--- src/rtl/uart_pkg.sv ---
// Shared UART types and helpers, used by the RX and TX blocks.
package uart_pkg;

  typedef enum logic [2:0] {IDLE, START, DATA, PARITY, STOP} uart_state_t;

  // Clocks per oversample tick; integer division, so 0 means the clock is too slow.
  function automatic int calc_div(input int clk_hz, input int baud, input int os);
    return clk_hz / (baud * os);
  endfunction

endpackage

--- src/rtl/uart_baud_tick.sv ---
// Free-running divider: tick is high for one clk every DIV clks.
module uart_baud_tick #(
  parameter int DIV = 1
) (
  input  logic clk,
  input  logic rst,
  output logic tick
);

  localparam int CW = (DIV > 1) ? $clog2(DIV) : 1;
  localparam logic [CW-1:0] LAST = CW'(DIV - 1);

  logic [CW-1:0] cnt;

  always_ff @(posedge clk or posedge rst) begin
    if (rst) begin
      cnt  <= '0;
      tick <= 1'b0;
    end else if (cnt == LAST) begin
      cnt  <= '0;
      tick <= 1'b1;
    end else begin
      cnt  <= cnt + 1'b1;
      tick <= 1'b0;
    end
  end

endmodule

--- src/rtl/uart_rx.sv ---
// Oversampling UART receiver with valid/ready output and error pulses.
// Define UART_PARITY_EN to add one even parity bit after the data bits.
module uart_rx
  import uart_pkg::*;
#(
  parameter int CLK_HZ     = 50_000_000,
  parameter int BAUD       = 115_200,
  parameter int OVERSAMPLE = 16,
  parameter int DATA_BITS  = 8
) (
  input  logic                 clk,
  input  logic                 rst,
  input  logic                 rx,
  output logic [DATA_BITS-1:0] data,
  output logic                 valid,
  input  logic                 ready,
  output logic                 frame_err,
  output logic                 overrun,
  output logic                 parity_err
);

  localparam int DIV = calc_div(CLK_HZ, BAUD, OVERSAMPLE);
  localparam int SW  = $clog2(OVERSAMPLE);
  localparam int BW  = $clog2(DATA_BITS + 1);
  localparam logic [SW-1:0] HALF  = SW'(OVERSAMPLE / 2 - 1);
  localparam logic [SW-1:0] LAST  = SW'(OVERSAMPLE - 1);
  localparam logic [BW-1:0] BLAST = BW'(DATA_BITS - 1);

  generate
    if (DIV < 1 || OVERSAMPLE < 4 || (OVERSAMPLE % 2) != 0 || DATA_BITS < 5 || DATA_BITS > 9)
    begin : g_param_err
      $error("uart_rx: unsupported CLK_HZ/BAUD/OVERSAMPLE/DATA_BITS combination");
    end
  endgenerate

  logic                 tick;
  logic [1:0]           sync;
  logic                 rx_s;
  uart_state_t          state;
  logic [SW-1:0]        scnt;
  logic [BW-1:0]        bidx;
  logic [DATA_BITS-1:0] shreg;

  uart_baud_tick #(.DIV(DIV)) u_tick (
    .clk  (clk),
    .rst  (rst),
    .tick (tick)
  );

  // Two-flop synchroniser, reset to the idle level so reset never looks like a start bit.
  always_ff @(posedge clk or posedge rst) begin
    if (rst) sync <= 2'b11;
    else     sync <= {sync[0], rx};
  end
  assign rx_s = sync[1];

`ifdef UART_PARITY_EN
  logic par_bit;
  logic par_bad;
  assign par_bad = ^{shreg, par_bit};
`else
  assign parity_err = 1'b0;
`endif

  always_ff @(posedge clk or posedge rst) begin
    if (rst) begin
      state     <= IDLE;
      scnt      <= '0;
      bidx      <= '0;
      shreg     <= '0;
      data      <= '0;
      valid     <= 1'b0;
      frame_err <= 1'b0;
      overrun   <= 1'b0;
`ifdef UART_PARITY_EN
      par_bit    <= 1'b0;
      parity_err <= 1'b0;
`endif
    end else begin
      frame_err <= 1'b0;
      overrun   <= 1'b0;
`ifdef UART_PARITY_EN
      parity_err <= 1'b0;
`endif
      // A load later in this block overrides the drop, so accept+load keeps valid high.
      if (valid && ready) valid <= 1'b0;
      if (tick) begin
        case (state)
          IDLE: if (!rx_s) begin
            state <= START;
            scnt  <= '0;
          end
          START: if (scnt == HALF) begin
            scnt  <= '0;
            bidx  <= '0;
            state <= rx_s ? IDLE : DATA;
          end else scnt <= scnt + 1'b1;
          DATA: if (scnt == LAST) begin
            scnt  <= '0;
            shreg <= {rx_s, shreg[DATA_BITS-1:1]};
            if (bidx == BLAST) begin
              bidx  <= '0;
`ifdef UART_PARITY_EN
              state <= PARITY;
`else
              state <= STOP;
`endif
            end else bidx <= bidx + 1'b1;
          end else scnt <= scnt + 1'b1;
`ifdef UART_PARITY_EN
          PARITY: if (scnt == LAST) begin
            scnt    <= '0;
            par_bit <= rx_s;
            state   <= STOP;
          end else scnt <= scnt + 1'b1;
`else
          PARITY: state <= IDLE;
`endif
          // Decide at mid stop bit and return to IDLE so a back-to-back start is caught.
          STOP: if (scnt == LAST) begin
            scnt  <= '0;
            state <= IDLE;
            if (!rx_s) frame_err <= 1'b1;
`ifdef UART_PARITY_EN
            else if (par_bad) parity_err <= 1'b1;
`endif
            else if (valid && !ready) overrun <= 1'b1;
            else begin
              data  <= shreg;
              valid <= 1'b1;
            end
          end else scnt <= scnt + 1'b1;
          default: state <= IDLE;
        endcase
      end
    end
  end

endmodule

--- config.mk ---
export PLATFORM = asap7
export DESIGN_NAME = uart_rx
export DESIGN_NICKNAME = d
export VERILOG_FILES = /design/src/rtl/uart_pkg.sv /design/src/rtl/uart_baud_tick.sv /design/src/rtl/uart_rx.sv
export SDC_FILE = /design/constraint.sdc
export NUM_CORES = 1
export LEC_CHECK = 0
export ABC_AREA = 0
export BUFFER_PORTS_ARGS = -buffer_cell BUFx2_ASAP7_75t_R
export CAP_MARGIN = 20
export CORE_ASPECT_RATIO = 0.75
export CORE_MARGIN = 1.2
export CORE_UTILIZATION = 46
export CORNER = BC
export CTS_BUF_LIST = BUFx16f_ASAP7_75t_R
export CTS_CLUSTER_DIAMETER = 20
export DETAILED_ROUTE_END_ITERATION = 6
export PLACE_DENSITY = 0.66
export REMOVE_ABC_BUFFERS = 1
export SLEW_MARGIN = 30
export SYNTH_ARGS = -nofsm -noshare
export SYNTH_HDL_FRONTEND = slang
export SYNTH_SLANG_ARGS = --single-unit
--- constraint.sdc ---
# times in ps, capacitances in fF
create_clock -name clk -period 250 [get_ports clk]
set_input_delay 37.5 -clock clk [delete_from_list [all_inputs] [get_ports clk]]
set_output_delay 37.5 -clock clk [all_outputs]
set_load 10 [all_outputs]
==> metrics.txt, run 1 <==
outcome complete, no violations; combinational share of power under 10%; switching part of the total power about a quarter; Die Area approximately 110 um2; Int Power around 340 uW; Tot GR Track Use between 5 and 6%; Worst Path Max Fanout 8; yosys warns 1; drt drc 0; CP top delay family simple AND/OR/NAND/NOR gates; Switch Pwr roughly 110 uW; slowest stage cell, crit path DFFASRHQNx1; clock power share 61.8%; CTS resizes 0; share of layout cells above drive strength 1 24.6%; H-tree depth 2; post-DR vias/cell approximately 6.5; Post-Route WL 458 um; CP Class register to register; sequential area share after synthesis between 50% and 60%; fillers 320; Worst slew margin 62.7%; Mapped Cells between 150 and 200; post-placement setup slack roughly 48 ps; count leader, synth DFFASRHQNx1; Starting Density ~49%; Distinct cells, synth 31; PnR worst setup slack roughly 47 ps; ANT nets after route 0; Critical Path, Cell by Cell OR5x1 -> OR5x1 -> AND2x2 -> AOI21x1; post-synthesis register bit count 38; clock skew 1.85 ps; Post-Syn Area 28.3 um2; Leak between 0.015 and 0.02 uW; final slew viol count 0; pwr dens between 10,000 and 15,000 nW/um2; clock sink total 38; worst hold path type input pin to register; Setup Buffers After CTS 0; P&R area growth vs syn 19.3%; area leader, netlist DFFASRHQNx1; Reg clk slew, reported paths roughly 8 ps; commonest cells in the netlist DFFASRHQNx1 (38), INVx1 (27), AOI21x1 (21); Post-synth top flop DFFASRHQNx1; most frequent CP cell OR5x1; setup violators final 0; Tcrit/Tclk final 81.4%; hold path cells 1; global route total overflow 0; largest net degree at the start of global routing 22; row count 24; clock buffer depth 2; critical path endpoint category register; RSZ-0062 raised after global routing no; Vias ~1.9k; max cap viols 0; core area approximately 58 um2; Async S/R FF share, synth between 90% and 100%; vias in the first global route approximately 1.7k; Ant. Diodes 0; max incr delay on CP approximately 57 ps; global-route wire length before repair 781 um; min cycle time layout approximately 200 ps; cts bufs inserted 5; syn_area_per_cell 0.152 um2; R2R cell count 4; nets@finish 243; Synth area leaders DFFASRHQNx1 (51%), AOI21x1 (8.7%), AND2x2 (5.6%); clock latency at the later pin of the worst-skew pair 31 ps; Iter 0 DRT Violations 90; port bufs 14; Worst path depth 4; RePlAce Congestion between 0.5 and 0.6; Root Buffer BUFx16f; worst vdd ir about 4200 uV; fmax ~4900 MHz; worst path arrival time roughly 220 ps; TritonRoute pass-1 iters 2; Critical Path RT 266 ps; post-synth top area share between 50% and 60%; Slew @ Worst Pin around 120 ps; sequential power share between 30% and 40%; setup TNS 0 ps; Hold Fails Final Rpt 0; CTS tree built; Die H a little over 9 um; Top Ports 16; Post-DP HPWL 345 um; startpoint types register; die width around 11 um; Hold Buf Count CTS 0; DR WL/cell 1.59 um; sum of buffers and inverters on the critical path 0
-- metrics by stage --
step                area (um2)  hold WS, ps  cells  total power, uW  util [%]
floorplan                 29.0         27.5    213              171         -
global placement          31.9         31.1    280              174      55.0
detailed placement        31.9         31.7    280              175      55.0
CTS                       33.7         4.85    288              453      58.0
global route              33.7         4.50    288              462      58.0
finish                    33.7         5.64    288              451      58.0
-- cells by family after synthesis --
logic type	Yosys count	synth area share (%)
buf+inv	37	7.17
xor+xnor	1	0.568
flops	38	51.0
fa+ha+maj	1	0.464
compound gates	45	19.8
other cells	2	0.310
simple gates	62	20.7
-- worst paths after layout --
path	start	to	slack (ps)
min in group asynchronous	rst	u_tick.cnt[4]$_DFF_PP0_	34
max reg2reg	scnt[1]$_DFFE_PP0P_	data[6]$_DFFE_PP0P_	47
min reg2reg	sync[0]$_DFF_PP1_	sync[1]$_DFF_PP1_	32
max	scnt[1]$_DFFE_PP0P_	data[6]$_DFFE_PP0P_	47
min	rx	sync[0]$_DFF_PP1_	6
max in group asynchronous	rst	bidx[0]$_DFFE_PP0P_	156
-- cells in the final DEF, fill, tap and decap left out, drive strengths merged, types with 2 or more instances in the layout --
master / synthesis / layout
AND2: 18 / 18
AOI211: 2 / 2
INV: 27 / 30
OAI21: 4 / 4
OA211: 4 / 4
AND3: 5 / 5
TIEHI: 1 / 38
OR3: 10 / 10
NOR3: 2 / 2
BUF: 10 / 24
AOI21: 21 / 21
OAI22: 4 / 4
NOR2: 9 / 9
AND5: 2 / 2
AO21: 2 / 2
DFFASRHQN: 38 / 38
NAND2: 8 / 8
OA21: 5 / 5
OR4: 5 / 5
OR5: 2 / 2
-- final cells by class --
cell class | instances | area, um2 | share of cell area (%)
timing repair buffer | 19 | 1.52 | 4.50
clock buffer | 5 | 1.60 | 4.76
inverter | 27 | 1.18 | 3.50
multi-input combinational | 109 | 11.7 | 34.8
sequential | 38 | 14.4 | 42.7
clock inverter | 3 | 0.160 | 0.476
tap | 48 | 1.40 | 4.15
tie | 39 | 1.71 | 5.06
-- state kept, by name (all words and copies together), names as in the netlist --
register / count
bidx: 4
scnt: 4
u_tick.cnt: 5
shreg: 8
data: 8
overrun: 1
state: 3
sync: 2
u_tick.tick: 1
frame_err: 1
valid: 1
-- power groups by stage --
| stage | Combinational (uW) | Clock, uW | Sequential (uW) |
|---|---|---|---|
| after floorplan | 13.7 | 0 | 157 |
| after global placement | 17.0 | 0 | 158 |
| after detailed placement | 17.2 | 0 | 158 |
| after CTS | 17.2 | 280 | 155 |
| after global routing | 18.8 | 289 | 155 |
| final | 17.4 | 279 | 155 |
-- routing by layer --
layer  GRT usage (%)  wire length (um)  part of all wire [%]  up-vias
M7                 0                 0                     0        -
M6                 0                 0                     0        0
M5              1.95                13                   2.8        0
M4              2.32                40                   8.7       20
M3              9.54               202                    44       84
M2              14.0               201                    44     1070
M1                 -                 -                     -      686
No activity file was read; power rests on OpenSTA's default activity.
==> run 2, diff against run 1 <==
- PLACE_DENSITY: 0.66 -> 0.68
- clock period: 250 -> 170 ps (I/O delays scaled with it)
==> metrics.txt, run 2 (synthesis gave the netlist of run 1 again) <==
port bufs 14; setup violators final 8; pwr dens 18,700 nW/um2; CP Class register to register; violated checks setup timing; share of layout cells above drive strength 1 a little under a third; most frequent cells in the layout DFFASRHQNx1 (38), TIEHIx1 (38), INVx1 (27); Tot GR Track Use 5.51%; Critical Path, Cell by Cell OR5x1 -> OR5x2 -> AND2x2 -> AOI21x1; critical path endpoint category register; Worst slew margin 80.6%; post-placement setup slack -9.82 ps; Starting Density between 40% and 50%; CTS tree built; drt drc 0; clock sink total 38; global-route wire length before repair 774 um; clock buffer depth 2; max cap viols 0; clock latency at the later pin of the worst-skew pair just over 30 ps; Die H ~9.2 um; RSZ-0062 raised after global routing yes; clock skew 2.02 ps; vias in the first global route ~1.8k; RePlAce Congestion around 0.55; startpoint types register; DR WL/cell 1.48 um; worst hold path type input pin to register; ANT nets after route 0; worst path arrival time 193 ps; fillers 317; Post-Route WL approximately 460 um; largest net degree at the start of global routing 17; PnR worst setup slack -6.94 ps; P&R area growth vs syn 26.1%; Top Ports 16; nets@finish between 200 and 300; max incr delay on CP ~48 ps; slowest stage cell, crit path OR5x2; Root Buffer BUFx16f; Largest regs data x8, shreg x8, u_tick.cnt x5; Tcrit/Tclk final 104%; die width 11.4 um; post-DR vias/cell around 6.0; Final Total Pwr between 600 and 700 uW; cts bufs inserted 5; global route total overflow 0; Ant. Diodes 0; Die Area 105 um2; Iter 0 DRT Violations between 40 and 50; worst vdd ir 9160 uV; min cycle time layout about 180 ps; Reg clk slew, reported paths 8 ps; Leak about 0.021 uW; row count 24; Hold Fails Final Rpt 0; outcome complete, but fails checks; TritonRoute pass-1 iters 3; Post-DP HPWL approximately 350 um; final slew viol count 0; Worst Path Max Fanout 8; core area just under 60 um2; Slew @ Worst Pin just over 60 ps; H-tree depth 2; Critical Path RT 186 ps; Vias 1,848; fmax 5650 MHz
[run 2: changes by cell type in the layout (fill, tap and decap cells not counted), sizes merged]
| cell | change |
|---|---|
| INV | -1 |
| BUF | +21 |
[run 2: worst paths after layout]
| check | slack, ps | start | depth (start not counted) | endpoint |
|---|---|---|---|---|
| hold / removal | 3 | ready | 2 | valid$_DFF_PP0_ |
| setup / recovery | -7 | scnt[0]$_DFFE_PP0P_ | 4 | data[5]$_DFFE_PP0P_ |
| min in group asynchronous | 7 | rst | 2 | u_tick.cnt[0]$_DFF_PP0_ |
| max in group asynchronous | 111 | rst | 3 | bidx[0]$_DFFE_PP0P_ |
| setup reg to reg | -7 | scnt[0]$_DFFE_PP0P_ | 4 | data[5]$_DFFE_PP0P_ |
| hold reg to reg | 32 | sync[0]$_DFF_PP1_ | 1 | sync[1]$_DFF_PP1_ |
[run 2: repair_timing]
action                                  in CTS  in global routing
resized for setup                            1                  2
endpoints found under the setup margin       9                 17
hold endpoints to repair                     1                  0
setup buffers                                2                  4
hold buffers                                 1                  0
pin swaps                                    1                  3
[run 2: through the flow]
| stage | hold slack, ps | utilization, % | TNS [ps] | cell area (um2) | std cells |
|---|---|---|---|---|---|
| after global placement | 26.6 | 57.2 | -62.2 | 33.2 | 294 |
| after CTS | 2.79 | 60.6 | -42.3 | 35.2 | 304 |
| after detailed placement | 26.7 | 57.2 | -73.2 | 33.2 | 294 |
| after global routing | 2.43 | 61.3 | -79.2 | 35.6 | 308 |
| after floorplan | 15.5 | - | -359 | 29.0 | 213 |
| final | 3.13 | 61.3 | -45.8 | 35.6 | 308 |
[run 2: power by group]
| part | total (uW) | switching [uW] | leakage, uW | internal (uW) |
|---|---|---|---|---|
| clock | 410 | 138 | 0.00171 | 272 |
| combinational | 29.3 | 22.5 | 0.0146 | 6.79 |
| sequential | 227 | 1.94 | 0.00420 | 225 |
| total | 666 | 162 | 0.0205 | 503 |
[run 2: critical path: cells and delay by family (launching register included)]
kind	cells	cell delay (ps)
simple gates	3	107
flops	1	44
compound gates	1	9
[run 2: final cells by class]
type / count / area [um2] / share of cell area [%]
Sequential cell: 38 / 14.4 / 40.4
Multi-Input combinational cell: 109 / 11.8 / 33.0
Timing Repair Buffer: 40 / 3.43 / 9.62
Tie cell: 39 / 1.71 / 4.79
Clock buffer: 5 / 1.60 / 4.50
Tap cell: 48 / 1.40 / 3.93
Inverter: 27 / 1.18 / 3.32
Clock inverter: 2 / 0.131 / 0.368
[run 2: per-layer routing]
metal  global-route usage (%)  vias to the layer above  wire, um
M1                          -                      727         -
M4                       2.21                       14        32
M6                          0                        0         0
M3                       10.4                       82       216
M5                       1.60                        0        11
M2                       12.7                     1025       194
M7                          0                        -         0
==> run 3, diff against run 2 <==
- ABC_AREA: 0 -> 1
==> metrics.txt, run 3 <==
outcome complete, but fails checks; violated checks setup timing; sequential area share after synthesis 46.3%; Starting Density about half; TritonRoute pass-1 iters 2; port bufs 14; post-placement setup slack -3.28 ps; Top Ports 16; Slew @ Worst Pin slightly below 70 ps; clock latency at the later pin of the worst-skew pair approximately 33 ps; Root Buffer BUFx16f; P&R area growth vs syn 32.6%; Hold Slack between 3 and 4 ps; WL M3 between 200 and 250 um; cts bufs inserted 5; worst hold path type input pin to register; min cycle time layout 175 ps; Async S/R FF share, synth 100%; Post-DP HPWL between 300 and 400 um; Hold Fails Final Rpt 0; Leak between 0.02 and 0.025 uW; core area between 60 and 70 um2; Post-Route WL slightly above 500 um; reg2reg setup slack -5 ps; H-tree depth 2; DR WL/cell between 1 and 1.5 um; Post-Syn Area 31.1 um2; Iter 0 DRT Violations 33; PnR worst setup slack -4.76 ps; count leader, synth INVx1; Die H approximately 9.5 um; Tcrit/Tclk final 103%; min-delay src rx; RePlAce Congestion approximately 0.53; vias in the first global route between 1.5k and 2k; Critical Path RT ~190 ps; hold path cells 2; DR WL M4 approximately 34 um; area leader, netlist DFFASRHQNx1; post-DR vias/cell 5.52; die width around 12 um; syn_area_per_cell 0.144 um2; commonest non-fill, non-tap cell in the layout BUFx3; hold path endpoint sync[0]$_DFF_PP1_; yosys warns 1; post-synthesis register bit count 38; global route total overflow 0; worst path arrival time between 150 and 200 ps; clock sink total 38; Worst slew margin roughly four fifths; Ant. Diodes 0; Worst R2R End bidx[2]$_DFFE_PP0P_; largest net degree at the start of global routing 18; Die Area between 100 and 150 um2; final slew viol count 0; nets@finish around 320; setup violators final 9; reg2reg start scnt[0]$_DFFE_PP0P_; worst vdd ir a little under 7000 uV; CTS tree built; global-route wire length before repair 856 um; Final Total Pwr between 700 and 800 uW; clock buffer depth 2; commonest cells in the netlist INVx1 (39), DFFASRHQNx1 (38), NAND2x1 (21); DRT M2 WL approximately 210 um; fmax around 5700 MHz; Reg clk slew, reported paths between 10 and 15 ps; Post-synth top flop DFFASRHQNx1; pwr dens 17,100 nW/um2; Vias a little over 2k; share of layout cells above drive strength 1 between 30% and 40%; Distinct cells, synth 28; Largest regs data x8, shreg x8, u_tick.cnt x5; Worst Path Max Fanout 4; CP Class register to register; most frequent cells in the layout BUFx3 (42), INVx1 (38), DFFASRHQNx1 (38), TIEHIx1 (38), NAND2x1 (19); clock skew roughly 2.8 ps; post-synth top area share between 40 and 50%; ANT nets after route 0; Synth area leaders DFFASRHQNx1 (46%), OAI21x1 (6.4%), NAND2x1 (5.9%); drt drc 0; row count 25; RSZ-0062 raised after global routing yes; max cap viols 0; Mapped Cells around 220; critical path endpoint category register; R2R cell count 8; Tot GR Track Use ~6%; startpoint types register
-- run 3: timing repair --
item,4_1_cts,5_1_grt
gates cloned,1,1
hold endpoints to repair,1,0
setup buffers,3,7
hold buffers,1,0
pin swaps,7,4
setup endpoints to repair,18,22
resized for setup,2,6
-- run 3: metal layers --
layer  global-route usage [%]  share of wire, %
M7                          0                 0
M6                          0                 0
M5                       1.09               1.4
M4                       2.05               6.8
M3                       11.7                49
M2                       13.5                43
-- run 3: per-stage QoR --
step / cells / util [%] / instance area (um2) / setup TNS (ps)
after floorplan: 250 / - / 32.3 / -224
after global placement: 349 / 59.5 / 38.0 / -11.6
after detailed placement: 349 / 59.5 / 38.0 / -26.0
after CTS: 362 / 63.2 / 40.3 / -15.3
after global routing: 370 / 64.8 / 41.3 / -103
final: 370 / 64.8 / 41.3 / -16.7
-- run 3: cell type report --
cell class / count / area [um2]
clock inverter: 3 / 0.204
sequential: 38 / 14.4
fill: 357 / 22.5
tie: 39 / 1.71
tap: 50 / 1.46
clock buffer: 5 / 1.60
inverter: 45 / 2.08
timing repair buffer: 60 / 5.18
multi-input combinational: 130 / 14.7
-- run 3: worst max-delay path by stage --
| stage | cells after the start | endpoint | startpoint |
|---|---|---|---|
| after floorplan | 6 | data[0]$_DFFE_PP0P_ | scnt[3]$_DFFE_PP0P_ |
| after global placement | 7 | data[3]$_DFFE_PP0P_ | scnt[2]$_DFFE_PP0P_ |
| after detailed placement | 8 | bidx[2]$_DFFE_PP0P_ | scnt[2]$_DFFE_PP0P_ |
| after CTS | 8 | bidx[2]$_DFFE_PP0P_ | scnt[0]$_DFFE_PP0P_ |
| after global routing | 8 | bidx[2]$_DFFE_PP0P_ | scnt[0]$_DFFE_PP0P_ |
| final | 8 | bidx[2]$_DFFE_PP0P_ | scnt[0]$_DFFE_PP0P_ |
-- run 3: power breakdown --
group | internal [uW] | leakage, uW | switching [uW]
logic | 19.2 | 0.0188 | 39.6
registers | 223 | 0.00417 | 2.16
clock network | 275 | 0.00176 | 146
total | 517 | 0.0247 | 188
-- run 3: critical path, stage by stage (launching register included) --
cell and delay, ps:
DFFASRHQNx1 49, NOR2x2 15, BUFx6f 16, NAND2x2 9, BUFx3 15, OA21x2 23, NOR2x2 13, INVx3 8
OAI21x1 9
-- run 3: cell families (layout without fill, tap and decap cells) --
group                      after synthesis  count (layout)  synth area share [%]
buffers and inverters                   49             113                  8.05
xor gates and xnor gates                 4               4                  2.06
AOI/OAI and AO/OA                       48              48                  16.4
DFF                                     38              38                  46.3
and+or+nand+nor                         75              77                  26.5
adders and majority gates                1               1                 0.421
other                                    2              39                 0.281
